`src/rtl/uart_echo_top.sv`:
```
// uart_echo_top: FPGA UART loopback. 8N1 receiver, one-byte holding buffer, 8N1 transmitter.
// Every correctly framed byte is retransmitted unchanged.
//
// Ports:
//   clk       system clock, all logic on rising edge
//   reset     synchronous, active-high reset
//   sw_0      RX enable (1 = receive), sampled directly
//   sw_1      TX enable (1 = transmit), sampled directly
//   uart_rxd  serial input, idle high, asynchronous to clk
//   uart_txd  serial output, idle high
//   led       last byte accepted by RX
//   rx_valid  one-cycle pulse when a byte is accepted
//   tx_busy   high while TX is sending a frame
//
// RX and TX FSM states (shared encoding):
//   state   | meaning
//   S_IDLE  | line idle; RX waits for a start edge, TX waits for a buffered byte
//   S_START | RX: waiting half a bit to re-check start; TX: driving the start bit
//   S_DATA  | 8 data bits, LSB first
//   S_STOP  | RX: sampling mid stop bit; TX: driving the stop bit

module uart_echo_top #(
  parameter int CLK_HZ   = 50_000_000,
  parameter int BIT_RATE = 9600
) (
  input  logic       clk,
  input  logic       reset,
  input  logic       sw_0,
  input  logic       sw_1,
  input  logic       uart_rxd,
  output logic       uart_txd,
  output logic [7:0] led,
  output logic       rx_valid,
  output logic       tx_busy
);

  localparam int CYCLES_PER_BIT = CLK_HZ / BIT_RATE;
  localparam int HALF_BIT       = CYCLES_PER_BIT / 2;
  localparam int CNT_W          = (CYCLES_PER_BIT > 1) ? $clog2(CYCLES_PER_BIT) : 1;

  // Down-counter reload values; a phase ends when the counter reaches zero.
  localparam logic [CNT_W-1:0] BIT_LOAD  = CNT_W'(CYCLES_PER_BIT - 1);
  localparam logic [CNT_W-1:0] HALF_LOAD = CNT_W'(HALF_BIT - 1);

  typedef enum logic [1:0] {
    S_IDLE  = 2'd0,
    S_START = 2'd1,
    S_DATA  = 2'd2,
    S_STOP  = 2'd3
  } state_t;

  // ---------------------------------------------------------------
  // Input synchronizer (resets to the idle-high line level)
  // ---------------------------------------------------------------
  logic rxd_meta;
  logic rxd_sync;

  always_ff @(posedge clk) begin
    if (reset) begin
      rxd_meta <= 1'b1;
      rxd_sync <= 1'b1;
    end else begin
      rxd_meta <= uart_rxd;
      rxd_sync <= rxd_meta;
    end
  end

  // ---------------------------------------------------------------
  // Receiver
  // ---------------------------------------------------------------
  state_t           rx_state;
  state_t           rx_next;
  logic [CNT_W-1:0] rx_cnt;
  logic [2:0]       rx_bit_idx;
  logic [7:0]       rx_shift;
  logic             rx_cnt_zero;
  logic             rx_shift_en;
  logic             rx_accept;

  assign rx_cnt_zero = (rx_cnt == '0);

  always_ff @(posedge clk) begin
    if (reset) rx_state <= S_IDLE;
    else       rx_state <= rx_next;
  end

  always_comb begin
    rx_next = rx_state;
    case (rx_state)
      S_IDLE:  if (sw_0 && !rxd_sync)                rx_next = S_START;
      S_START: if (rx_cnt_zero)                      rx_next = rxd_sync ? S_IDLE : S_DATA;
      S_DATA:  if (rx_cnt_zero && rx_bit_idx == 3'd7) rx_next = S_STOP;
      S_STOP:  if (rx_cnt_zero)                      rx_next = S_IDLE;
      default:                                       rx_next = S_IDLE;
    endcase
  end

  always_comb begin
    rx_shift_en = 1'b0;
    rx_accept   = 1'b0;
    case (rx_state)
      S_DATA:  rx_shift_en = rx_cnt_zero;
      // The stop bit is judged at its midpoint; the rest of it is not waited for.
      S_STOP:  rx_accept   = rx_cnt_zero && rxd_sync;
      default: ;
    endcase
  end

  always_ff @(posedge clk) begin
    if (reset) begin
      rx_cnt     <= '0;
      rx_bit_idx <= 3'd0;
      rx_shift   <= 8'h00;
      led        <= 8'h00;
      rx_valid   <= 1'b0;
    end else begin
      rx_valid <= rx_accept;
      if (rx_state == S_IDLE) begin
        // Preloaded with the half-bit delay so START begins counting immediately.
        rx_cnt     <= HALF_LOAD;
        rx_bit_idx <= 3'd0;
      end else if (rx_cnt_zero) begin
        rx_cnt <= BIT_LOAD;
      end else begin
        rx_cnt <= rx_cnt - 1'b1;
      end
      if (rx_shift_en) begin
        rx_shift   <= {rxd_sync, rx_shift[7:1]};
        rx_bit_idx <= rx_bit_idx + 3'd1;
      end
      if (rx_accept) led <= rx_shift;
    end
  end

  // ---------------------------------------------------------------
  // One-entry holding buffer
  // ---------------------------------------------------------------
  logic       buf_full;
  logic [7:0] buf_data;
  logic       tx_load;

  // tx_load implies buf_full, so a byte arriving in the load cycle is dropped.
  always_ff @(posedge clk) begin
    if (reset) begin
      buf_full <= 1'b0;
      buf_data <= 8'h00;
    end else if (tx_load) begin
      buf_full <= 1'b0;
    end else if (rx_accept && !buf_full) begin
      buf_full <= 1'b1;
      buf_data <= rx_shift;
    end
  end

  // ---------------------------------------------------------------
  // Transmitter
  // ---------------------------------------------------------------
  state_t           tx_state;
  state_t           tx_next;
  logic [CNT_W-1:0] tx_cnt;
  logic [2:0]       tx_bit_idx;
  logic [7:0]       tx_shift;
  logic             tx_cnt_zero;

  assign tx_cnt_zero = (tx_cnt == '0);

  always_ff @(posedge clk) begin
    if (reset) tx_state <= S_IDLE;
    else       tx_state <= tx_next;
  end

  always_comb begin
    tx_next = tx_state;
    case (tx_state)
      S_IDLE:  if (buf_full && sw_1)                  tx_next = S_START;
      S_START: if (tx_cnt_zero)                       tx_next = S_DATA;
      S_DATA:  if (tx_cnt_zero && tx_bit_idx == 3'd7) tx_next = S_STOP;
      S_STOP:  if (tx_cnt_zero)                       tx_next = S_IDLE;
      default:                                        tx_next = S_IDLE;
    endcase
  end

  always_comb begin
    tx_load  = 1'b0;
    uart_txd = 1'b1;
    tx_busy  = 1'b1;
    case (tx_state)
      S_IDLE: begin
        tx_load = buf_full && sw_1;
        tx_busy = 1'b0;
      end
      S_START: uart_txd = 1'b0;
      S_DATA:  uart_txd = tx_shift[0];
      S_STOP:  uart_txd = 1'b1;
      default: ;
    endcase
  end

  always_ff @(posedge clk) begin
    if (reset) begin
      tx_cnt     <= '0;
      tx_bit_idx <= 3'd0;
      tx_shift   <= 8'h00;
    end else begin
      if (tx_state == S_IDLE) begin
        // Full bit period ready for the start bit that follows a load.
        tx_cnt     <= BIT_LOAD;
        tx_bit_idx <= 3'd0;
        if (tx_load) tx_shift <= buf_data;
      end else if (tx_cnt_zero) begin
        tx_cnt <= BIT_LOAD;
      end else begin
        tx_cnt <= tx_cnt - 1'b1;
      end
      if (tx_state == S_DATA && tx_cnt_zero) begin
        tx_shift   <= {1'b0, tx_shift[7:1]};
        tx_bit_idx <= tx_bit_idx + 3'd1;
      end
    end
  end

endmodule

```
`config.mk`:
```
export PLATFORM = ihp-sg13g2
export DESIGN_NAME = uart_echo_top
export DESIGN_NICKNAME = d
export VERILOG_FILES = /design/src/rtl/uart_echo_top.sv
export SDC_FILE = /design/constraint.sdc
export NUM_CORES = 1
export LEC_CHECK = 0
export BUFFER_PORTS_ARGS = -buffer_cell sg13g2_buf_4
export CAP_MARGIN = 10
export CORE_UTILIZATION = 27
export CTS_CLUSTER_SIZE = 8
export DETAILED_ROUTE_END_ITERATION = 6
export GPL_ROUTABILITY_DRIVEN = 0
export SETUP_SLACK_MARGIN = 0.15
export SLEW_MARGIN = 20
export SYNTH_ARGS = -nofsm -noshare
export SYNTH_HDL_FRONTEND = slang
export SYNTH_SLANG_ARGS = --single-unit
```
`constraint.sdc`:
```
create_clock -name clk -period 1.4 [get_ports clk]
set_input_delay 0 -clock clk [delete_from_list [all_inputs] [get_ports clk]]
set_output_delay 0 -clock clk [all_outputs]
set_load 0.05 [all_outputs]
```
**Yosys cells after proc, flatten, opt, wreduce, memory -nomap -nowiden**

Cells that the tools add are included.

- Flip-flop bits (word level): 72
- Bits of input ports: 5
- Output and inout port bits: 11
- Logic and storage cells: 92

- Add/sub/neg operators: 4
- Equality and inequality tests: 16
- Muxes and demuxes: 27
- Bitwise logic cells: 1
- Reductions and logical operators: 26

Operators by type and width:

| kind | count |
|---|---|
| $mux W13 | 3 |
| $logic_not A13 Y1 | 2 |
| $sub A13 B1 Y13 const B | 2 |
| $mux W7 | 3 |
| $mux W2 | 9 |
| $ne A2 B2 Y1 const B | 8 |
| $pmux W2 S4 | 2 |
| $mux W12 | 1 |
| $mux W3 | 4 |
| $eq A2 B2 Y1 const B | 4 |
| $reduce_and A4 Y1 | 2 |
| $logic_and A1 B1 Y1 | 7 |
| $add A3 B1 Y3 const B | 2 |
| $eq A3 B3 Y1 const B | 2 |
| $reduce_and A2 Y1 | 3 |
| $reduce_bool A2 Y1 | 3 |
| $reduce_or A2 Y1 | 3 |
| $reduce_or A3 Y1 | 2 |
| $eq A2 B1 Y1 const B | 2 |
| $logic_not A2 Y1 | 2 |
| $mux W1 | 4 |
| $logic_not A1 Y1 | 2 |
| $pmux W1 S2 | 1 |
| $not A1 Y1 | 1 |

**Longest topological paths before layout**

Gate-level depths: netlist of the first run.

- Depth in word-level cells: 5
- Depth in mapped cells: 7
- Mapped depth without buffers: 5

**Least setup slack after synthesis of the first run**

No wires, ideal clock.

- Kind: flip-flop to flip-flop
- Start: reg rx_cnt[0]
- End: reg buf_full
- Library setup time: 0.131 ns
- Data arrival time: 1.101 ns
- Required time: 1.269 ns
- Path slack: 0.168 ns
- Stages on the path, launching flop included: 8
- Cell sequence: dfrbpq_1 nor4_2 nand2_2 buf_4 nor3_2 buf_8 nor2_2 nor3_2

- Word-level cells in the longest chain between the ends: 4

Ends and longest elaborated chain:

| item | line | source |
|---|---|---|
| start, declared | 73 | `logic [CNT_W-1:0] rx_cnt;` |
| start signal, assigned | 125 | `rx_cnt <= rx_cnt - 1'b1;` |
| $logic_not A13 Y1 | 80 | `assign rx_cnt_zero = (rx_cnt == '0);` |
| $logic_and A1 B1 Y1 | 104 | `S_STOP: rx_accept = rx_cnt_zero && rxd_sync;` |
| $mux W1 | 101 | `case (rx_state)` |
| $logic_and A1 B1 Y1 | 149 | `end else if (rx_accept && !buf_full) begin` |
| end signal, assigned | 145 | `buf_full <= 1'b0;` |
| end signal, assigned | 148 | `buf_full <= 1'b0;` |
| end signal, assigned | 150 | `buf_full <= 1'b1;` |
| end, declared | 138 | `logic buf_full;` |

Every way passes these cells.
A chain may end at the register's enable or synchronous reset.

**Final worst setup path of the first run**

- Start: reg rx_cnt[9]
- End: reg rx_shift[5]

- Word-level cells in the longest chain between the ends: 2

Ends and longest elaborated chain:

| item | line | source |
|---|---|---|
| $logic_not A13 Y1 | 80 |  |
| $mux W1 | 101 |  |
| end signal, assigned | 128 | `rx_shift <= {rxd_sync, rx_shift[7:1]};` |
| end, declared | 75 | `logic [7:0] rx_shift;` |

Every way passes these cells.

==> impl_metrics.yaml, run 1 <==
clocking:
  root_buffer: "buf_8"
  numClockSinks: 72
  cts-htree-levels: 4
  cts_tree: "built"
  cts_buffers: 17
  clk_latency_ps: 290
  clk_pin_slew_worst_paths_ps: 30
  clockBufferDepth: 2
drt:
  drt-metal2-wl_um: 5634
  vias_per_cell: 5.314
  drc: 0
  drtIter0Drc: 105
  vias: 2609
  ant_nets: 0
  wl_um: 9908
  wl_per_cell_um: 20.18
  metal3_length_um: 4186
  route.metal4.wl_um: 87
  drtPass1Iterations: 4
  routed.top_layer: "Metal4"
sta:
  final_hold_viol_count: 0
  worst_pin_slew_ps: 229.9
  slew_headroom_pct: 90.83
  fmax_ghz: 0.8260
  slew_violations: 0
  worst_hold_slack_ps: 61.59
  final.period_utilization_pct: 86.47
  period_minus_slack_ps: 1211
  drv_fanout: 1
  finClkSkew_ps: 2.692
  finalSetupViolCount: 0
  rsz0062_at_grt: "yes"
  finalSetupTns_ps: 0
placed_design:
  place_inst: 445
  dp_hpwl_um: 7075
  io_buffers: 15
power_and_ir_drop:
  irDropWorstVdd_mv: 12.67
  p_per_area_mw_per_mm2: 654.4
  leakage_uw: 0.9665
critical_path:
  reg2reg_to: "rx_shift[5]"
  critPathLaunchType: "flop"
  crit_arrival_ps: 1390
  required_ps: 1570
  setup.worst_path.end: "rx_shift[5]"
  reg2reg_slack_ps: 190
  reg2reg_depth: 6
  cp_max_fo: 7
  crit_type: "reg2reg"
  cp-startpoint: "rx_cnt[9]"
  cp-end-kind: "flop"
  r2r-start: "rx_cnt[9]"
layout:
  drive_gt1_share_pct: 17.72
  fin_cells: 491
  nets: 490
  diodes: 0
  syn_to_final_growth_pct: 30.17
global_routing:
  antenna_found_initial: 0
  grt_pass1_vias: 2730
  grt_max_degree: 17
  grt_pass1_wl_um: 16390
  overflow: 0
  grt_use_total_pct: 3.969
yosys:
  syn-cell-area_mm2: 0.006303
  synth_seq_cells: 72
  synthFlopType: "dfrbpq_1"
  synth_top_cell_area_share_pct: 55.96
  yosys_warnings: 1
  yosysTopAreaCell: "dfrbpq_1"
  yosys-top-cells-count: "72 x dfrbpq_1, 39 x a21oi_1, 32 x nor2_1"
  yosysUniqueCellTypes: 33
  yosysSeqAreaShare_pct: 55.96
  synth.avg_cell_area_um2: 18.16
  yosysMostFrequentCell: "dfrbpq_1"
  netlist_instances: 347
  ys_top_cells_by_area: "dfrbpq_1 56%, a21oi_1 5.6%, mux2_1 4.6%"
run_status:
  outcome: "complete, but fails checks"
  failed_checks: "fanout limit"
run:
  max-cap-violations: 0
floorplan:
  die_area_mm2: 0.03527
  rows: 40
  taps: 0
  ios: 16
  die_h_um: 187.8
  die_width_um: 187.8
  start_util_pct: 27.40
  core_mm2: 0.02301
worst_hold_path:
  hp-start: "sw_1"
  worstHoldPathType: "in2reg"
[cell type report]
class	instances	area [um^2]
tie cells	72	522.5
clock buffers	17	749.3
multi-input cells	254	2653
clock inverters	8	43.55
fillers	1471	14800
flip-flops and latches	72	3538
inverters	4	21.77
repair buffers	64	676.8
[placed cells by master (no fill, tap or decap), types with 12 or more instances in the layout]
cell type,instances
o21ai_1,12
dfrbpq_1,66
nand2_2,12
mux2_1,16
nor2b_1,16
buf_1,32
buf_4,19
inv_1,12
nor3_1,15
tiehi,72
nor2_1,30
nand2b_1,28
nand2_1,23
a21oi_1,38
buf_16,16
[power breakdown]
part	switching, uW	internal, uW
Combinational	76.8	47.4
Clock	705	1720
Sequential	18.3	2800
[how the worst min path moves through the flow]
stage,end,slack (ps),depth (start not counted)
detailed placement,rxd_meta,180,2
finish,tx_state[0],60,4
CTS,tx_state[0],60,4
global placement,rxd_meta,180,2
floorplan,rxd_meta,110,1
global route,tx_state[0],90,4
[registers in the layout (all words and copies together), names as in the netlist, 3 cells and up]
register    flops
buf_data        8
rx_cnt         13
tx_bit_idx      3
led             8
tx_cnt         13
rx_shift        8
tx_shift        8
rx_bit_idx      3
[critical path, cell delays in order, from the launching register on]
cell      delay (ps)
dfrbpq_2         200
nor4_2           210
and2_1           150
and4_2           210
buf_8            100
buf_1             70
mux2_1           150
[metal layers]
layer / up-vias / track usage (%)
Metal1: 1455 / -
Metal2: 1134 / 10.07
Metal3: 20 / 6.230
Metal4: 0 / 0
Metal5: - / 0
[through the flow]
stage	setup WS, ps	cell area (um^2)	utilization, %	power, uW
CTS	151.2	8011	34.82	5402
global route	104.9	8205	35.66	5521
detailed placement	117.4	7125	30.97	2941
floorplan	167.6	6819	-	2910
global placement	160.4	7125	30.97	2937
finish	189.4	8205	35.66	5369
[timing repair]
item | CTS | global route
setup buffers | 5 | 13
resized for setup | 2 | 27
hold buffers | 3 | 0
endpoints found under the setup margin | 16 | 42
pin swaps | 4 | 13
hold endpoints to repair | 6 | 0
[kinds of logic after synthesis]
logic type | synth area share, %
buffers and inverters | 2.619
DFF | 55.96
AOI/OAI and AO/OA | 9.643
and+or+nand+nor | 24.76
other | 0.1151
xor gates and xnor gates | 2.303
muxes | 4.606
(Power assumes the default switching activity.)
==> inputs of run 2 (changes only) <==
CORE_ASPECT_RATIO = 1.2   (was not set)
==> impl_metrics.yaml, run 2 (synthesized netlist as in run 1, its figures left out) <==
sta:
  slew_headroom_pct: 91.67
  setup_ws_ps: 173.5
  final_hold_viol_count: 0
  drv_fanout: 1
  finClkSkew_ps: 6.085
  rsz0062_at_grt: "yes"
  fmax_ghz: 0.8153
  finalSetupViolCount: 0
  slew_violations: 0
  final.period_utilization_pct: 87.61
  worst_pin_slew_ps: 208.8
  period_minus_slack_ps: 1226
  finalSetupTns_ps: 0
clocking:
  clk_latency_ps: 290
  root_buffer: "buf_8"
  cts_tree: "built"
  clk_pin_slew_worst_paths_ps: 30
  clockBufferDepth: 2
  numClockSinks: 72
  cts-htree-levels: 4
  cts_buffers: 17
layout:
  register_area_mm2: 0.003534
  final_common_cell: "tiehi"
  final_util_pct: 36.37
  multi_input_area_mm2: 0.002651
  diodes: 0
  syn_to_final_growth_pct: 30.54
  top_regs: "rx_cnt x13, tx_cnt x13"
  drive_gt1_share_pct: 17.24
  layout_common_cells: "72 x tiehi, 68 x dfrbpq_1, 39 x a21oi_1, 33 x buf_1, 31 x nor2_1"
  fin_area_mm2: 0.008228
  nets: 492
  nFillCells: 1441
critical_path:
  critical-path-slowest-cell: "or4_1"
  critPathLaunchType: "flop"
  reg2reg_slack_ps: 170
  required_ps: 1540
  cp_max_fo: 5
  cp_slowest_stage_delay_ps: 240
  cp_cell_sequence: "buf_2 > or4_1 > nor4_2 > buf_2 > nand4_1 > a221oi_1"
  cpMostUsedCell: "buf_2"
  crit_type: "reg2reg"
  crit_arrival_ps: 1370
  cp-end-kind: "flop"
  crit_buf_inv: 2
  path_delay_family: "simple AND/OR/NAND/NOR gates"
global_routing:
  grt_use_total_pct: 3.942
  grt_pass1_wl_um: 16040
  grt_pass1_vias: 2707
  antenna_found_initial: 0
  grt_max_degree: 17
  overflow: 0
power_and_ir_drop:
  leakage_uw: 0.9447
  p_per_area_mw_per_mm2: 651.8
  total_power_uw: 5363
  irDropWorstVdd_mv: 15.24
drt:
  metal3_length_um: 4105
  route.metal4.wl_um: 172
  drt-metal2-wl_um: 5566
  vias_per_cell: 5.318
  drc: 0
  wl_per_cell_um: 20.00
  ant_nets: 0
  vias: 2622
  drtIter0Drc: 142
  drtPass1Iterations: 4
  wl_um: 9858
run_status:
  outcome: "complete, but fails checks"
  failed_checks: "fanout limit"
floorplan:
  die_area_mm2: 0.03531
  die_h_um: 202.4
  taps: 0
  start_util_pct: 27.86
  die_width_um: 174.5
  core_mm2: 0.02263
  rows: 43
  ios: 16
placed_design:
  io_buffers: 15
  dpl_cell_area_mm2: 0.007161
  dp_hpwl_um: 6968
  pre_cts_slack_ps: 137.6
worst_hold_path:
  worstHoldPathType: "in2reg"
run:
  max-cap-violations: 0
## run 2: cell count changes in the layout (fill, tap and decap cells not counted), moves of 2 or more
| cell | before | now |
|---|---|---|
| buf_8 | 3 | 5 |
| buf_4 | 19 | 16 |
| dfrbpq_1 | 66 | 68 |
| dfrbpq_2 | 6 | 4 |
| buf_2 | 8 | 10 |
## run 2: path summary, 6_finish.rpt
path                   from          end  depth (start not counted)
hold / removal         sw_1  tx_state[0]                          4
setup reg to reg  tx_cnt[4]  tx_state[0]                          6
setup / recovery  tx_cnt[4]  tx_state[0]                          6
hold reg to reg    rxd_meta     rxd_sync                          1
## run 2: repair_timing
item                                    CTS  global route
setup buffers                             2            15
endpoints found under the setup margin   17            43
pin swaps                                 2            13
hold endpoints to repair                  5             0
gates resized for setup                   1            21
hold buffers                              3             0
## run 2: metal layers
metal   share of wire, %  track usage (%)
Metal2                56            10.13
Metal3                42            6.042
Metal4               1.7          0.05064
Metal5              0.14                0
## run 2: stage by stage
stage               instances  hold slack [ps]
global placement          448            182.0
CTS                       478            50.64
floorplan                 418            105.2
detailed placement        448            179.3
global route              493            46.03
finish                    493            66.72
## run 2: final cells by class
| type | instances | area share [%] |
|---|---|---|
| clock buffer | 17 | 9.107 |
| clock inverter | 8 | 0.5292 |
| inverter | 4 | 0.2646 |
| multi-input combinational | 254 | 32.22 |
| sequential | 72 | 42.95 |
| tie | 72 | 6.351 |
| timing repair buffer | 66 | 8.578 |
## run 2: worst min-delay path: cells and delay by family
family / cells / cell delay [ps]
buffers and inverters: 1 / 60
and+or+nand+nor: 2 / 180
AOI/OAI and AO/OA: 1 / 80
## run 2: where the power goes
group	internal (uW)	total (uW)	switching [uW]
clock	1720	2430	703
combinational	46.3	123	76.6
sequential	2800	2810	17.1
==> inputs of run 3 (changes only) <==
--- a/config.mk
+++ b/config.mk
@@ -7,2 +7,3 @@
 export LEC_CHECK = 0
+export ABC_AREA = 1
 export BUFFER_PORTS_ARGS = -buffer_cell sg13g2_buf_4
==> constraint.sdc (replaced) <==
create_clock -name clk -period 1.4 [get_ports clk]
set_input_delay 0.21 -clock clk [delete_from_list [all_inputs] [get_ports clk]]
set_output_delay 0.21 -clock clk [all_outputs]
set_load 0.05 [all_outputs]
==> impl_metrics.yaml, run 3 <==
global_routing:
  gr-usage-metal3_pct: 6.431
  grt_pass1_wl_um: 18620
  overflow: 0
  grt_max_degree: 17
  grt-busiest-layer: "Metal2"
  antenna_found_initial: 0
  grt_pass1_vias: 3107
  grt_use_total_pct: 4.510
  gr-usage-metal4_pct: 0.2026
  use_metal2_pct: 12.06
critical_path:
  cp_cell_sequence: "inv_1 > nand4_1 > nor3_2 > buf_1 > nand4_1 > nor3_2 > nand3_1 > buf_4 > buf_1 > nand2b_1 > nand2_2 > a21oi_2"
  cp-end-kind: "flop"
  crit_type: "reg2reg"
  crit_buf_inv: 4
  path_delay_family: "simple AND/OR/NAND/NOR gates"
  critical-path-slowest-cell: "dfrbpq_1"
  cp_max_fo: 5
  crit_arrival_ps: 1670
  cp_slowest_stage_delay_ps: 180
  required_ps: 1570
  critPathLaunchType: "flop"
sta:
  slew_headroom_pct: 90.72
  drv_fanout: 1
  worst_pin_slew_ps: 232.6
  fmax_ghz: 0.6683
  slew_violations: 0
  rsz0062_at_grt: "yes"
  worst_hold_slack_ps: 75.13
  final_hold_viol_count: 0
  finalSetupViolCount: 31
  finClkSkew_ps: 3.821
  final.period_utilization_pct: 106.9
  period_minus_slack_ps: 1496
  setup_ws_ps: -96.40
power_and_ir_drop:
  swShare_pct: 16.17
  irDropWorstVdd_mv: 6.434
  power_switching_uw: 905.1
  total_power_uw: 5598
  combinationalPowerShare_pct: 4.2
  clockPowerShare_pct: 45.1
  power_frac_seq_pct: 50.8
  leakage_uw: 0.9075
  p_per_area_mw_per_mm2: 620.8
  p_int_uw: 4692
yosys:
  synthFlopType: "dfrbpq_1"
  ys_top_cells_by_area: "dfrbpq_1 56%, nor2_1 7.6%, nand2_1 7.2%"
  netlist_instances: 414
  syn-cell-area_mm2: 0.006307
  synth_seq_cells: 72
  synth.avg_cell_area_um2: 15.23
  yosysMostFrequentCell: "dfrbpq_1"
  yosysSeqAreaShare_pct: 55.93
  yosys_warnings: 1
  yosysTopAreaCell: "dfrbpq_1"
  synth_top_cell_area_share_pct: 55.93
  yosysUniqueCellTypes: 23
  yosys-top-cells-count: "72 x dfrbpq_1, 66 x nor2_1, 63 x nand2_1"
drt:
  wl_um: 11410
  drc: 0
  vias_per_cell: 5.044
  ant_nets: 0
  drtIter0Drc: 121
  wl_per_cell_um: 19.21
  vias: 2996
  drtPass1Iterations: 5
run_status:
  outcome: "complete, but fails checks"
  failed_checks: "fanout limit, setup timing"
floorplan:
  die_area_mm2: 0.03533
  taps: 0
  ios: 16
  die_width_um: 174.5
  start_util_pct: 27.87
  die_h_um: 202.4
  rows: 43
  core_mm2: 0.02263
layout:
  drive_gt1_share_pct: 27.78
  top_regs: "rx_cnt x13, tx_cnt x13"
  layout_common_cells: "72 x tiehi, 67 x dfrbpq_1, 52 x buf_1, 48 x nand2_1, 47 x inv_1"
  final_util_pct: 39.86
  syn_to_final_growth_pct: 42.98
  diodes: 0
  nets: 586
  fin_cells: 594
  final_common_cell: "tiehi"
placed_design:
  place_inst: 527
  pre_cts_slack_ps: -47.22
  io_buffers: 15
  dp_hpwl_um: 7751
clocking:
  cts_tree: "built"
  root_buffer: "buf_8"
  cts-htree-levels: 4
  clk_latency_ps: 290
  numClockSinks: 72
  cts_buffers: 17
  clockBufferDepth: 2
  clk_pin_slew_worst_paths_ps: 30
run:
  max-cap-violations: 0
worst_hold_path:
  worstHoldPathType: "in2reg"
-- run 3: cell count changes in the layout (fill, tap and decap cells not counted), moves of 19 or more --
cell,delta
inv_1,+35
nor2_2,+27
nand2_1,+25
nand2b_1,-19
buf_1,+19
-- run 3: final timing paths --
check        startpoint             to  slack (ps)  cells after the start
max           rx_cnt[2]  rx_bit_idx[0]        -100                     12
max reg2reg   rx_cnt[2]  rx_bit_idx[0]        -100                     12
min reg2reg    rxd_meta       rxd_sync         260                      1
min            uart_rxd       rxd_meta          80                      2
-- run 3: worst reg2reg max path: cells and delay by family (launching register included) --
| kind | cells | stage delay (ps) |
|---|---|---|
| AND/OR/NAND/NOR | 7 | 780 |
| buffers and inverters | 4 | 350 |
| flip-flops | 1 | 180 |
| AO/OA/AOI/OAI | 1 | 60 |
-- run 3: per-layer routing --
metal,up-vias,routed length [um]
Metal1,1663,-
Metal2,1278,6942
Metal3,55,4179
Metal4,0,288
Metal5,-,0
-- run 3: cell families after synthesis --
kind of cell / count (synthesis) / synth area share (%)
and+or+nand+nor: 221 / 28.94
buffers and inverters: 62 / 6.128
DFF: 72 / 55.93
other: 1 / 0.1151
AOI/OAI and AO/OA: 53 / 7.739
xor gates and xnor gates: 5 / 1.151
-- run 3: power groups by stage --
stage	logic [uW]	registers (uW)	clock network, uW
CTS	201	2840	2560
global route	262	2850	2640
finish	232	2840	2520
detailed placement	166	2870	0
floorplan	117	2860	0
global placement	161	2860	0
-- run 3: final cells by class --
class | count | area, um^2
clock buffers | 24 | 800.2
clock inverters | 8 | 43.55
repair buffers | 91 | 1063
tie cells | 72 | 522.5
flip-flops and latches | 72 | 3536
fillers | 1401 | 13610
inverters | 48 | 288.5
multi-input cells | 279 | 2763
-- run 3: stage by stage --
stage / TNS (ps) / instance area, um^2
2_1_floorplan: -2793 / 6926
3_3_place_gp: 0 / 7343
3_5_place_dp: -309.5 / 7343
4_1_cts: -231.4 / 8613
5_1_grt: -7591 / 9018
6_report: -1599 / 9018
-- run 3: what timing repair did --
action / CTS / global route
pin swaps: 14 / 17
setup buffers: 26 / 9
hold endpoints to repair: 0 / 0
setup endpoints to repair: 57 / 63
gates resized for setup: 52 / 59
hold buffers: 0 / 0
